==> config.mk <==
export PLATFORM = ihp-sg13g2
export DESIGN_NAME = hazard_tracker_flat
export DESIGN_NICKNAME = d
export VERILOG_FILES = /design/src/rtl/hazard_tracker_if.sv /design/src/rtl/hazard_tracker.sv /design/src/flat_wrapper.sv
export SDC_FILE = /design/constraint.sdc
export NUM_CORES = 1
export LEC_CHECK = 0
export ABC_AREA = 0
export BUFFER_PORTS_ARGS = -buffer_cell sg13g2_buf_1
export CAP_MARGIN = 20
export CORE_ASPECT_RATIO = 1.5
export CORE_MARGIN = 20
export CORE_UTILIZATION = 40
export DETAILED_ROUTE_END_ITERATION = 12
export PLACE_DENSITY = 0.66
export SYNTH_ARGS = -nofsm -noshare
export SYNTH_HDL_FRONTEND = slang
export SYNTH_SLANG_ARGS = --single-unit
==> constraint.sdc <==
create_clock -name clk -period 1.4 [get_ports clk]
set_input_delay 0.21 -clock clk [delete_from_list [all_inputs] [get_ports clk]]
set_output_delay 0.21 -clock clk [all_outputs]
set_load 0.005 [all_outputs]
==> src/rtl/hazard_tracker_if.sv <==
// D-stage hazard query bundle: instruction fields in, stall and forwarding selects out.
// master drives the D-stage fields; slave is the tracker.
interface hazard_tracker_if #(
  parameter int unsigned ADDR_W = 5
);
  logic [ADDR_W-1:0] A1D;
  logic [ADDR_W-1:0] A2D;
  logic [ADDR_W-1:0] A3D;
  logic [1:0]        TuseD;
  logic [1:0]        TnewD;
  logic              RegWriteD;
  logic              Stall;
  logic [1:0]        FwdRsD;
  logic [1:0]        FwdRtD;
  logic [1:0]        FwdRsE;
  logic [1:0]        FwdRtE;
  logic              FwdRtM;

  modport master (
    output A1D, A2D, A3D, TuseD, TnewD, RegWriteD,
    input  Stall, FwdRsD, FwdRtD, FwdRsE, FwdRtE, FwdRtM
  );

  modport slave (
    input  A1D, A2D, A3D, TuseD, TnewD, RegWriteD,
    output Stall, FwdRsD, FwdRtD, FwdRsE, FwdRtE, FwdRtM
  );
endinterface

==> src/rtl/hazard_tracker.sv <==
// Tuse/Tnew hazard unit for a 5-stage pipeline: tracks E/M/W destinations and
// produces the D-stage stall plus D/E/M forwarding selects.
module hazard_tracker #(
  parameter int unsigned ADDR_W = 5
) (
  input  logic            clk,
  input  logic            reset,
  hazard_tracker_if.slave hz
);

  localparam int unsigned TW = 2;

  // E-stage tracking registers
  logic [ADDR_W-1:0] A1E;
  logic [ADDR_W-1:0] A2E;
  logic [ADDR_W-1:0] A3E;
  logic [TW-1:0]     TnewE;
  logic              RegWriteE;

  // M-stage tracking registers
  logic [ADDR_W-1:0] A2M;
  logic [ADDR_W-1:0] A3M;
  logic [TW-1:0]     TnewM;
  logic              RegWriteM;

  // W-stage tracking registers
  logic [ADDR_W-1:0] A3W;
  logic              RegWriteW;

  // Producer hits: <consumer operand>_<producer stage>
  logic rs_e, rs_m, rs_w;
  logic rt_e, rt_m, rt_w;
  logic ers_m, ers_w;
  logic ert_m, ert_w;
  logic mrt_w;

  logic          stall_rs;
  logic          stall_rt;
  logic          stall_c;
  logic [1:0]    fwd_rs_d;
  logic [1:0]    fwd_rt_d;
  logic [1:0]    fwd_rs_e;
  logic [1:0]    fwd_rt_e;
  logic          fwd_rt_m;

  function automatic logic is_prod(input logic              rw,
                                   input logic [ADDR_W-1:0] a3,
                                   input logic [ADDR_W-1:0] x);
    return rw && (a3 == x) && (x != '0);
  endfunction

  function automatic logic [TW-1:0] tnew_dec(input logic [TW-1:0] t);
    return (t == '0) ? '0 : TW'(t - TW'(1));
  endfunction

  // Nearest producer wins: E (1), then M (2), then W (3)
  function automatic logic [1:0] pick(input logic e, input logic m, input logic w);
    logic [1:0] s;
    s = 2'd0;
    if (e)      s = 2'd1;
    else if (m) s = 2'd2;
    else if (w) s = 2'd3;
    return s;
  endfunction

  always_comb begin
    rs_e  = is_prod(RegWriteE, A3E, hz.A1D);
    rs_m  = is_prod(RegWriteM, A3M, hz.A1D);
    rs_w  = is_prod(RegWriteW, A3W, hz.A1D);
    rt_e  = is_prod(RegWriteE, A3E, hz.A2D);
    rt_m  = is_prod(RegWriteM, A3M, hz.A2D);
    rt_w  = is_prod(RegWriteW, A3W, hz.A2D);
    ers_m = is_prod(RegWriteM, A3M, A1E);
    ers_w = is_prod(RegWriteW, A3W, A1E);
    ert_m = is_prod(RegWriteM, A3M, A2E);
    ert_w = is_prod(RegWriteW, A3W, A2E);
    mrt_w = is_prod(RegWriteW, A3W, A2M);
  end

  // A younger E producer shadows M, so only its Tnew matters when present
  always_comb begin
    stall_rs = 1'b0;
    stall_rt = 1'b0;
    if (rs_e)      stall_rs = (TnewE > hz.TuseD);
    else if (rs_m) stall_rs = (TnewM > hz.TuseD);
    if (rt_e)      stall_rt = (TnewE > hz.TuseD);
    else if (rt_m) stall_rt = (TnewM > hz.TuseD);
    stall_c = stall_rs | stall_rt;
  end

  always_comb begin
    fwd_rs_d = pick(rs_e, rs_m, rs_w);
    fwd_rt_d = pick(rt_e, rt_m, rt_w);
    fwd_rs_e = pick(1'b0, ers_m, ers_w);
    fwd_rt_e = pick(1'b0, ert_m, ert_w);
    fwd_rt_m = mrt_w;
  end

  assign hz.Stall  = stall_c;
  assign hz.FwdRsD = fwd_rs_d;
  assign hz.FwdRtD = fwd_rt_d;
  assign hz.FwdRsE = fwd_rs_e;
  assign hz.FwdRtE = fwd_rt_e;
  assign hz.FwdRtM = fwd_rt_m;

  // E loads a bubble on stall; M and W always advance
  always_ff @(posedge clk) begin
    if (!reset) begin
      A1E       <= '0;
      A2E       <= '0;
      A3E       <= '0;
      TnewE     <= '0;
      RegWriteE <= 1'b0;
      A2M       <= '0;
      A3M       <= '0;
      TnewM     <= '0;
      RegWriteM <= 1'b0;
      A3W       <= '0;
      RegWriteW <= 1'b0;
    end else begin
      if (stall_c) begin
        A1E       <= '0;
        A2E       <= '0;
        A3E       <= '0;
        TnewE     <= '0;
        RegWriteE <= 1'b0;
      end else begin
        A1E       <= hz.A1D;
        A2E       <= hz.A2D;
        A3E       <= hz.A3D;
        TnewE     <= tnew_dec(hz.TnewD);
        RegWriteE <= hz.RegWriteD;
      end
      A2M       <= A2E;
      A3M       <= A3E;
      TnewM     <= tnew_dec(TnewE);
      RegWriteM <= RegWriteE;
      A3W       <= A3M;
      RegWriteW <= RegWriteM;
    end
  end

endmodule

==> src/flat_wrapper.sv <==
// flat-port wrapper written by rule: the top's interface ports become plain ports
module hazard_tracker_flat 
#(
  parameter int unsigned ADDR_W = 5
)
  (clk, reset, hz_A1D, hz_A2D, hz_A3D, hz_TuseD, hz_TnewD, hz_RegWriteD, hz_Stall, hz_FwdRsD, hz_FwdRtD, hz_FwdRsE, hz_FwdRtE, hz_FwdRtM);
  hazard_tracker_if #(.ADDR_W(ADDR_W)) hz_i ();
  input  logic clk;
  input  logic reset;
  input wire logic [$bits(hz_i.A1D)-1:0] hz_A1D;
  input wire logic [$bits(hz_i.A2D)-1:0] hz_A2D;
  input wire logic [$bits(hz_i.A3D)-1:0] hz_A3D;
  input wire logic [$bits(hz_i.TuseD)-1:0] hz_TuseD;
  input wire logic [$bits(hz_i.TnewD)-1:0] hz_TnewD;
  input wire logic [$bits(hz_i.RegWriteD)-1:0] hz_RegWriteD;
  output wire logic [$bits(hz_i.Stall)-1:0] hz_Stall;
  output wire logic [$bits(hz_i.FwdRsD)-1:0] hz_FwdRsD;
  output wire logic [$bits(hz_i.FwdRtD)-1:0] hz_FwdRtD;
  output wire logic [$bits(hz_i.FwdRsE)-1:0] hz_FwdRsE;
  output wire logic [$bits(hz_i.FwdRtE)-1:0] hz_FwdRtE;
  output wire logic [$bits(hz_i.FwdRtM)-1:0] hz_FwdRtM;
  assign hz_i.A1D = hz_A1D;
  assign hz_i.A2D = hz_A2D;
  assign hz_i.A3D = hz_A3D;
  assign hz_i.TuseD = hz_TuseD;
  assign hz_i.TnewD = hz_TnewD;
  assign hz_i.RegWriteD = hz_RegWriteD;
  assign hz_Stall = hz_i.Stall;
  assign hz_FwdRsD = hz_i.FwdRsD;
  assign hz_FwdRtD = hz_i.FwdRtD;
  assign hz_FwdRsE = hz_i.FwdRsE;
  assign hz_FwdRtE = hz_i.FwdRtE;
  assign hz_FwdRtM = hz_i.FwdRtM;
  hazard_tracker #(.ADDR_W(ADDR_W)) u_core (.clk(clk), .reset(reset), .hz(hz_i));
endmodule
Word level (Yosys, flattened, before mapping)
Index checks and enable logic that the tools add are counted.

operators by class
  add/subtract/negate cells = 2
  $mul = 0
  divide/modulo/power cells = 0
  magnitude comparators = 2
  equality and inequality tests = 11
  shifts and indexed selects = 0
  multiplexer cells = 14
  bitwise operators = 2
  reductions and logical operators = 32

operator list
  kind                   number
  $eq A5 B5 Y1           11
  $reduce_bool A5 Y1     5
  $logic_and A1 B1 Y1    22
  $mux W2                10
  $gt A2 B2 Y1           2
  $logic_not A2 Y1       2
  $mux W1                4
  $reduce_or A2 Y1       2
  $sub A2 B1 Y2 const B  2
  $reduce_or A3 Y1       1
  $not A1 Y1             1
  $or A1 B1 Y1           1

word-level totals
  register bits after elaboration = 37
  bits in latches = 0
  memory bits (writable) = 0
  ROM bits = 0
  input bits = 22
  output and inout bits = 10
  word-level logic and storage cells = 74
  memories kept = 0

Longest topological paths before layout
Gate-level depths: netlist (run 1).

  depth after elaboration = 7
  mapped depth = 8
  depth with buffers taken out = 6

Worst setup path before layout (run 1)
Ideal clock, no wire load.

  path type = reg2out
  from = reg u_core.A3M[2]
  to = out hz_Stall
  arrival = 1,063 ps
  required time = 1,190 ps
  setup slack = 127 ps
  cell stages (with the launch flop) = 8
  path buffers = 2
  cell sequence = dfrbpq_1 xor2_1 nor4_2 and4_1 a22oi_1 o21ai_1 buf_4 buf_16

between the ends
  word-level cells in the longest chain between the ends = 6
  elaborated cells between the ends (all ways) = 11
  those cells by class = eq/ne: 2; mux: 4; bitwise: 1; reduce/logical: 4

RTL lines
  item                               RTL line                                    RTL
  from (decl)                        hazard_tracker.sv:22                        logic [ADDR_W-1:0] A3M;
  from (signal assigned)             hazard_tracker.sv:115                       A3M <= '0;
  from (signal assigned)             hazard_tracker.sv:135                       A3M <= A3E;
  $eq A5 B5 Y1                       hazard_tracker.sv:49                        return rw && (a3 == x) && (x != '0);
  $logic_and A1 B1 Y1 (2 in a row)   hazard_tracker.sv:49
  $mux W1, on equally long branches  hazard_tracker.sv:85, hazard_tracker.sv:87
  $mux W1, on equally long branches  hazard_tracker.sv:84, hazard_tracker.sv:86
  $or A1 B1 Y1 *                     hazard_tracker.sv:88                        stall_c = stall_rs | stall_rt;
  to (decl)                          flat_wrapper.sv:16                          output wire logic [$bits(hz_i.Stall)-1:0] hz_Stall;

Mark *: on every way between the ends. The rest lies on a longest branch, timed or not.

Worst setup path in the final report (run 1)
Ends and elaborated chain as after synthesis.

==> reports/summary.txt, run 1 <==
Chip height = 160 um
Clock Latency Late Sink = 0.23 ns
Yosys cell types = 24
Commonest cells in the netlist = xor2_1 (43), dfrbpq_1 (37), inv_1 (23)
Final worst slack = -0.128 ns
Total gr overflow = 0
DRC errors left = 0
Top delay family on crit path = simple AND/OR/NAND/NOR gates
First-pass DRT Iterations = 4
Port Buffer Count = 31
Num Clock Sinks = 37
DR iter-0 viols = 65
Most common cell in the synthesized netlist = xor2_1
Critical Path RT = 1.19 ns
Io pins = 32
Layout Nets = 359
HP Class = in -> reg
Routed Wire Length = 7480 um
Vias per inst = 5.07
Post-CTS Hold Buffers = 0
Antenna cells = 0
Failing checks = negative setup slack
P per Cell Area = 439 mW/mm^2
Cell chain of the critical path = xor2_1 -> nor4_2 -> and4_1 -> a22oi_1 -> o21ai_1 -> buf_4 -> buf_2
# rows = 31
Ys flop type = dfrbpq_1
CTS Buffer Depth = 2
Critical path arrival = 1.32 ns
Hold Fails Final Rpt = 0
Final setup vio count = 3
Post-Synthesis Cells = 214
CP Capture Type = output pin
Period utilization = 109%
Crit start category = register
RePlAce Congestion = 0.517
Clock skew = 0.00627 ns
YS warnings = 1
Worst path buffer plus inverter count = 2
Leak = 0.293 uW
#FFs+latches synth = 37
Vias in the first global route = 1,643
Initial core utilization = 41.1%
Crit Path Max Fanout = 4
Yosys top cell area share = 47.2%
Status = finished, violations left
Max-fanout violation count = 0
Pre-CTS worst setup slack = -0.0885 ns
Largest net degree at the start of global routing = 9
FMAX = 654 MHz
CTS H-Tree Depth = 3
Tot GR Track Use = 5.60%
CP peak stage delay = 0.22 ns
Area of the die = 0.0192 mm^2
Synth area leaders = dfrbpq_1 (47%), xor2_1 (16%), xnor2_1 (4.2%), and2_1 (4.0%), nor3_2 (3.8%)
Core area = 0.00934 mm^2
First-pass GRT wire length = 11,200 um
Antenna-violating nets left = 0
Largest area contributor in the netlist = dfrbpq_1
Register area share after synthesis = 47.2%
Maxcap violations = 0
Synth Area per Inst = 17.9 um^2
CTS buffer count = 9
Peak supply drop = 5.13 mV
Critical path class = reg -> out
Fin. max-slew vios = 0
Area occupied by registers = 0.00183 mm^2
# fillers = 534
Synth Cell Area = 0.00384 mm^2
Footprint of the multi-input gates = 0.00188 mm^2
Tmin final = 1.53 ns
Slowest stage cell, crit path = dfrbpq_2
Initial antenna violation count = 0
DR WL/cell = 22.1 um
RSZ-0062 raised after global routing = yes
Clk pin slew, worst setup/hold paths = 0.04 ns
Slew margin rel. = 91.9%
Die X = 120 um
# Taps = 0
CTS tree = built
Final HPWL DP = 5790 um
Vias after detailed routing = 1,714
Root buf cell = buf_4
Layout area overhead = 31.0%
Worst-Margin Slew = 0.202 ns
Final Hold Slack = 0.127 ns
Share of cells above drive strength 1 = 21.0%
-- layer usage --
layer   share of wire (%)  routed length (um)  track usage, %
Metal4                2.0                 151               0
Metal2                 64                4820            16.8
Metal3                 33                2500            6.71
Metal5                  0                   0               0
-- final timing paths --
kind                        start                to  slack, ns  cells after the start
hold / removal       hz_RegWriteD  u_core.RegWriteE       0.13                      3
setup reg to reg    u_core.A3E[4]     u_core.A3E[0]       0.05                      9
setup / recovery    u_core.A3M[2]          hz_Stall      -0.13                      7
hold reg to reg   u_core.TnewE[0]   u_core.TnewM[0]       0.28                      1
-- tightest hold or removal path, delay by kind of cell --
kind / cells / cell delay, ns
buffers and inverters: 2 / 0.09
AND/OR/NAND/NOR: 1 / 0.03
-- cell families (layout without fill, tap and decap cells) --
| group | after synthesis | in the layout | share of synthesized area, % |
|---|---|---|---|
| AO/OA/AOI/OAI | 12 | 12 | 3.02 |
| XOR/XNOR | 54 | 54 | 20.4 |
| flip-flops | 37 | 37 | 47.2 |
| AND/OR/NAND/NOR | 77 | 77 | 22.4 |
| other | 1 | 37 | 0.189 |
| buffers and inverters | 33 | 121 | 6.71 |
-- registers in the layout, summed over array words and instances (netlist names) --
signal,count
u_core.TnewE,2
u_core.A3E,5
u_core.A1E,5
u_core.A3W,5
u_core.RegWriteE,1
u_core.TnewM,2
u_core.A3M,5
u_core.A2E,5
u_core.A2M,5
u_core.RegWriteM,1
u_core.RegWriteW,1
-- placed cells by master, fill, tap and decap left out, types with 2 or more instances in the layout --
cell      netlist  layout
buf_1           6      63
xor2_1         43      43
tiehi           1      37
inv_1          23      25
dfrbpq_1       37      25
and2_1         17      17
nor3_2          9      14
buf_2           0      14
buf_4           3      12
dfrbpq_2        0      12
xnor2_1        11      11
nor4_2          3      10
nand4_1         8       8
nor3_1         12       7
buf_8           0       6
nor4_1         12       5
o21ai_1         5       5
and4_1          4       4
a21oi_1         4       3
nand2_1         3       3
nand2b_1        2       2
nor2b_1         3       2
nand3_1         2       2
a22oi_1         2       2
and3_1          2       2
-- power breakdown --
| part | internal, uW | total [uW] | switching, uW |
|---|---|---|---|
| Sequential | 1480 | 1510 | 32.0 |
| Combinational | 105 | 211 | 106 |
| Clock | 242 | 486 | 245 |
| Total | 1820 | 2210 | 383 |
-- final cells by class --
| class | instances | share of cell area (%) |
|---|---|---|
| Timing Repair Buffer | 86 | 15.3 |
| Tie cell | 37 | 5.34 |
| Sequential cell | 37 | 36.5 |
| Clock buffer | 9 | 2.60 |
| Inverter | 23 | 2.53 |
| Clock inverter | 3 | 0.325 |
| Multi-Input combinational cell | 143 | 37.4 |
-- timing repair --
item / in CTS / in global routing
endpoints found under the setup margin: 13 / 28
gates resized for setup: 17 / 32
pin swaps: 9 / 21
cloned: 0 / 0
setup buffers: 8 / 18
-- through the flow --
stage               cells  util, %  TNS [ns]  area, um^2  power, uW
CTS                   326     51.0     -1.31        4770       2200
detailed placement    306     48.1    -0.840        4490       1710
floorplan             250        -         0        4100       1640
finish                338     53.9    -0.245        5030       2210
global placement      306     48.1    -0.371        4490       1700
global route          338     53.9    -0.968        5030       2290
Note: power is estimated with default switching activity, not from simulation.
==> run 2: changes to the inputs <==
CORE_MARGIN = 25   (was 20)
CTS_BUF_LIST = sg13g2_buf_8   (was unset)
==> reports/summary.txt, run 2 (same netlist as run 1, synthesis figures left out) <==
Status = finished, violations left
Failing checks = negative setup slack
Final Hold Slack = 0.192 ns (+0.0651 ns)
Vias in the first global route = 1,666 (+1.4%)
Layout area overhead = 27.4%
CTS Buffer Depth = 2 (unchanged)
Slew margin rel. = 91.5% (-0.44 points)
Post-Place Cell Area = 0.00442 mm^2 (-1.6%)
Area of the die = 0.0221 mm^2 (+15%)
Leak = 0.295 uW (+0.60%)
Critical path class = reg -> out
Top delay family on crit path = simple AND/OR/NAND/NOR gates
Fin area = 0.00489 mm^2 (-2.8%)
CP Capture Type = output pin
CTS buffer count = 9 (unchanged)
WL Metal4 = 117 um (-23%)
Routed Metal2 length = 4460 um (-7.5%)
Routed Wire Length = 7490 um (about the same)
Placed insts = 301 (-1.6%)
Antenna-violating nets left = 0 (unchanged)
HP Class = in -> reg
Final setup vio count = 7 (+4)
Antenna cells = 0 (unchanged)
Commonest non-fill, non-tap cell in the layout = buf_1
Tot GR Track Use = 4.76% (-0.84 points)
# rows = 31 (unchanged)
Final worst slack = -0.0624 ns (+0.0659 ns)
Max-fanout violation count = 0 (unchanged)
Tmin final = 1.46 ns (-0.0659 ns)
Total gr overflow = 0 (unchanged)
DR WL/cell = 23.1 um (+4.4%)
Critical Path RT = 1.19 ns (about the same)
# Taps = 0 (unchanged)
Slowest stage cell, crit path = nand4_1
Die X = 130 um (+8.3%)
Root buf cell = buf_8
Chip height = 170 um (+6.3%)
Clk pin slew, worst setup/hold paths = 0.03 ns (about the same)
P per Cell Area = 504 mW/mm^2 (+15%)
DR iter-0 viols = 83 (+28%)
Clock skew = 0.00303 ns (-0.00324 ns)
Largest net degree at the start of global routing = 9 (unchanged)
Critical path arrival = 1.25 ns (-0.07 ns)
DRC errors left = 0 (unchanged)
Vias after detailed routing = 1,653 (-3.6%)
Num Clock Sinks = 37 (unchanged)
Crit start category = register
Non-Filler Instances = 324 (-4.1%)
First-pass DRT Iterations = 4 (unchanged)
Io pins = 32 (unchanged)
Fin. max-slew vios = 0 (unchanged)
FMAX = 684 MHz (+4.5%)
Clock Latency Late Sink = 0.17 ns (-0.06 ns)
Worst-Margin Slew = 0.213 ns (+0.0111 ns)
Layout Nets = 345 (-3.9%)
Final HPWL DP = 5800 um (+0.29%)
Period utilization = 104% (-4.7 points)
First-pass GRT wire length = 11,200 um (-0.64%)
Core area = 0.00928 mm^2 (-0.60%)
Most frequent cells in the layout = buf_1 (56), xor2_1 (43), tiehi (37)
CTS tree = built
Wire length on Metal3 = 2910 um (+16%)
Worst path buffer plus inverter count = 1 (-1)
CP peak stage delay = 0.24 ns (+0.02 ns)
Share of cells above drive strength 1 = 17.6% (-3.4 points)
Maxcap violations = 0 (unchanged)
Port Buffer Count = 31 (unchanged)
Peak supply drop = 4.94 mV (-3.8%)
Cell chain of the critical path = xor2_1 -> nor4_2 -> nand4_1 -> a22oi_1 -> o21ai_1 -> buf_2
RSZ-0062 raised after global routing = yes
Initial core utilization = 41.4% (+0.25 points)
Vias per inst = 5.10 (+0.61%)
CTS H-Tree Depth = 3 (unchanged)
Initial antenna violation count = 0 (unchanged)
Hold Fails Final Rpt = 0 (unchanged)
RePlAce Congestion = 0.500 (-3.4%)
Crit Path Max Fanout = 3 (-1)
[run 2: layer usage]
| layer | GRT usage, % | up-vias | part of all wire, % |
|---|---|---|---|
| Metal5 | 0 | - | 0 |
| Metal4 | 0 | 0 | 1.6 |
| Metal3 | 6.57 | 23 | 39 |
| Metal2 | 13.3 | 703 | 60 |
| Metal1 | - | 927 | - |
[run 2: timing repair]
action,4_1_cts,5_1_grt
setup endpoints to repair,5,28
gates resized for setup,8,30
setup buffers,1,10
hold buffers,0,0
pin swaps,6,23
cloned,0,0
[run 2: path summary, 6_finish.rpt]
kind / startpoint / slack (ns) / cells past startpoint / end
max: u_core.A3E[0] / -0.06 / 6 / hz_Stall
max reg2reg: u_core.A3E[0] / -0.03 / 8 / u_core.TnewE[0]
min: hz_TnewD[0] / 0.19 / 2 / u_core.TnewE[0]
min reg2reg: u_core.TnewE[0] / 0.27 / 1 / u_core.TnewM[0]
[run 2: through the flow]
stage | total power [uW] | util, % | TNS (ns) | setup slack (ns)
5_1_grt | 2550 | 52.7 | -1.31 | -0.132
2_1_floorplan | 1640 | - | 0 | 0.127
4_1_cts | 2470 | 50.3 | 0 | 0.00110
6_report | 2470 | 52.7 | -0.117 | -0.0624
3_3_place_gp | 1700 | 47.6 | -0.325 | -0.0436
3_5_place_dp | 1700 | 47.6 | -1.30 | -0.112
[run 2: where the power goes]
part | switching, uW | internal, uW
combinational | 102 | 97.0
sequential | 32.1 | 1480
clock | 276 | 477
[run 2: cell type report]
class                      instances  area [um^2]
tie                               37          269
sequential                        37         1840
clock buffer                       9          212
inverter                          23          125
multi-input combinational        143         1830
fill                             547         4390
timing repair buffer              72          601
clock inverter                     3         16.3
==> run 3: changes to the inputs <==
SKIP_CTS_REPAIR_TIMING = 1   (was unset)
==> reports/summary.txt, run 3 (same netlist as run 1, synthesis figures left out) <==
Vias per inst = 5.12 (+0.42%)
Period utilization = 102% (-2.9 points)
Die X = 130 um (unchanged)
R2r setup slk = 0.04 ns (+0.07 ns)
Footprint of the multi-input gates = 0.00183 mm^2 (unchanged)
Final setup vio count = 1 (-6)
Crit start category = register
Initial core utilization = 41.4% (unchanged)
# Taps = 0 (unchanged)
Critical path arrival = 1.21 ns (-0.04 ns)
Chip height = 170 um (unchanged)
P per Cell Area = 508 mW/mm^2 (+0.78%)
Vias after detailed routing = 1,665 (+0.73%)
Io pins = 32 (unchanged)
CTS H-Tree Depth = 3 (unchanged)
CP Capture Type = output pin
DR WL/cell = 23.2 um (+0.52%)
RR Endpoint = u_core.A1E[2]
Tmin final = 1.42 ns (-0.0411 ns)
Vias in the first global route = 1,657 (-0.54%)
Clock Latency Late Sink = 0.17 ns (about the same)
Largest net degree at the start of global routing = 9 (unchanged)
Most frequent cells in the layout = buf_1 (62), xor2_1 (43), tiehi (37)
# fillers = 555 (+1.5%)
HP Class = in -> reg
Hold Path Origin = hz_A3D[2]
Worst-Margin Slew = 0.181 ns (-0.0323 ns)
Pre-CTS worst setup slack = -0.112 ns (unchanged)
Tot GR Track Use = 4.75% (-0.0090 points)
Status = finished, violations left
Leak = 0.294 uW (-0.17%)
Launch point of the worst reg-to-reg path = u_core.A3E[3]
CTS buffer count = 9 (unchanged)
Commonest non-fill, non-tap cell in the layout = buf_1
Core area = 0.00928 mm^2 (unchanged)
Antenna-violating nets left = 0 (unchanged)
Port Buffer Count = 31 (unchanged)
Share of cells above drive strength 1 = 15.7% (-1.9 points)
CTS Buffer Depth = 2 (unchanged)
Num Clock Sinks = 37 (unchanged)
Max-fanout violation count = 0 (unchanged)
Layout area overhead = 26.4%
RePlAce Congestion = 0.500 (unchanged)
Initial antenna violation count = 0 (unchanged)
Fin area = 0.00485 mm^2 (-0.78%)
Area of the die = 0.0221 mm^2 (unchanged)
# rows = 31 (unchanged)
Hold Fails Final Rpt = 0 (unchanged)
Non-Filler Instances = 325 (+0.31%)
Final HPWL DP = 5800 um (unchanged)
FMAX = 704 MHz (+2.9%)
DRC errors left = 0 (unchanged)
CTS tree = built
First-pass DRT Iterations = 4 (unchanged)
Total gr overflow = 0 (unchanged)
RSZ-0062 raised after global routing = yes
Antenna cells = 0 (unchanged)
Hold Path Stages = 3 (+1)
Clk pin slew, worst setup/hold paths = 0.03 ns (about the same)
Hold EP = u_core.A3E[2]
Final worst slack = -0.0213 ns (+0.0411 ns)
Failing checks = negative setup slack
FF-to-FF path depth = 8 (unchanged)
Root buf cell = buf_8
Placed insts = 301 (unchanged)
Critical Path RT = 1.19 ns (about the same)
Peak supply drop = 4.73 mV (-4.2%)
Critical path class = reg -> out
Area occupied by registers = 0.00183 mm^2 (about the same)
Maxcap violations = 0 (unchanged)
DR iter-0 viols = 77 (-7.2%)
Layout Nets = 346 (+0.29%)
Post-Place Cell Area = 0.00442 mm^2 (unchanged)
Routed Wire Length = 7550 um (+0.83%)
Clock skew = 0.00317 ns (+0.000145 ns)
Crit Path Max Fanout = 3 (unchanged)
Fin. max-slew vios = 0 (unchanged)
First-pass GRT wire length = 11,100 um (-0.25%)
Slew margin rel. = 92.8% (+1.3 points)
-- run 3: changes by cell type in the layout (fill, tap and decap cells not counted) --
| cell | delta |
|---|---|
| buf_4 | -1 |
| dfrbpq_2 | -1 |
| buf_8 | -2 |
| dfrbpq_1 | +1 |
| buf_2 | -2 |
| buf_1 | +6 |
-- run 3: report_power, final --
group          total (uW)  switching [uW]  internal (uW)
Clock                 755             278            477
Combinational         197             102           94.8
Sequential           1510            32.3           1480
-- run 3: worst max-delay path by stage --
stage / from / end / slack [ns]
global route: u_core.A3E[3] / hz_Stall / -0.14
finish: u_core.A3E[3] / hz_Stall / -0.02
detailed placement: hz_A2D[2] / u_core.A2E[1] / -0.11
floorplan: u_core.A3M[2] / hz_Stall / 0.13
global placement: hz_A2D[2] / u_core.A1E[2] / -0.04
CTS: u_core.A3M[0] / hz_Stall / -0.14
-- run 3: final cells by class --
cell class                 instances  share of cell area [%]
clock buffer                       9                    4.38
clock inverter                     3                   0.337
inverter                          23                    2.58
multi-input combinational        143                    37.7
sequential                        37                    37.8
tie                               37                    5.53
timing repair buffer              73                    11.6
-- run 3: worst max-delay path, stage by stage (launching register included) --
cell	delay (ns)
dfrbpq_2	0.20
xor2_1	0.12
nor4_2	0.18
nand4_1	0.19
a22oi_1	0.12
o21ai_1	0.12
buf_2	0.11
-- run 3: layer usage --
layer / GRT usage [%] / share of wire [%] / wire, um
Metal2: 13.3 / 59 / 4430
Metal3: 6.55 / 39 / 2920
Metal4: 0 / 2.6 / 200
Metal5: 0 / 0 / 0
-- run 3: stage by stage --
step                TNS [ns]  power (uW)  utilization, %  hold WS, ns
floorplan                  0        1640               -        0.248
global placement      -0.325        1700            47.6        0.262
detailed placement     -1.30        1700            47.6        0.264
CTS                   -0.278        2460            50.1        0.168
global route           -1.18        2550            52.3        0.184
finish               -0.0213        2470            52.3        0.190
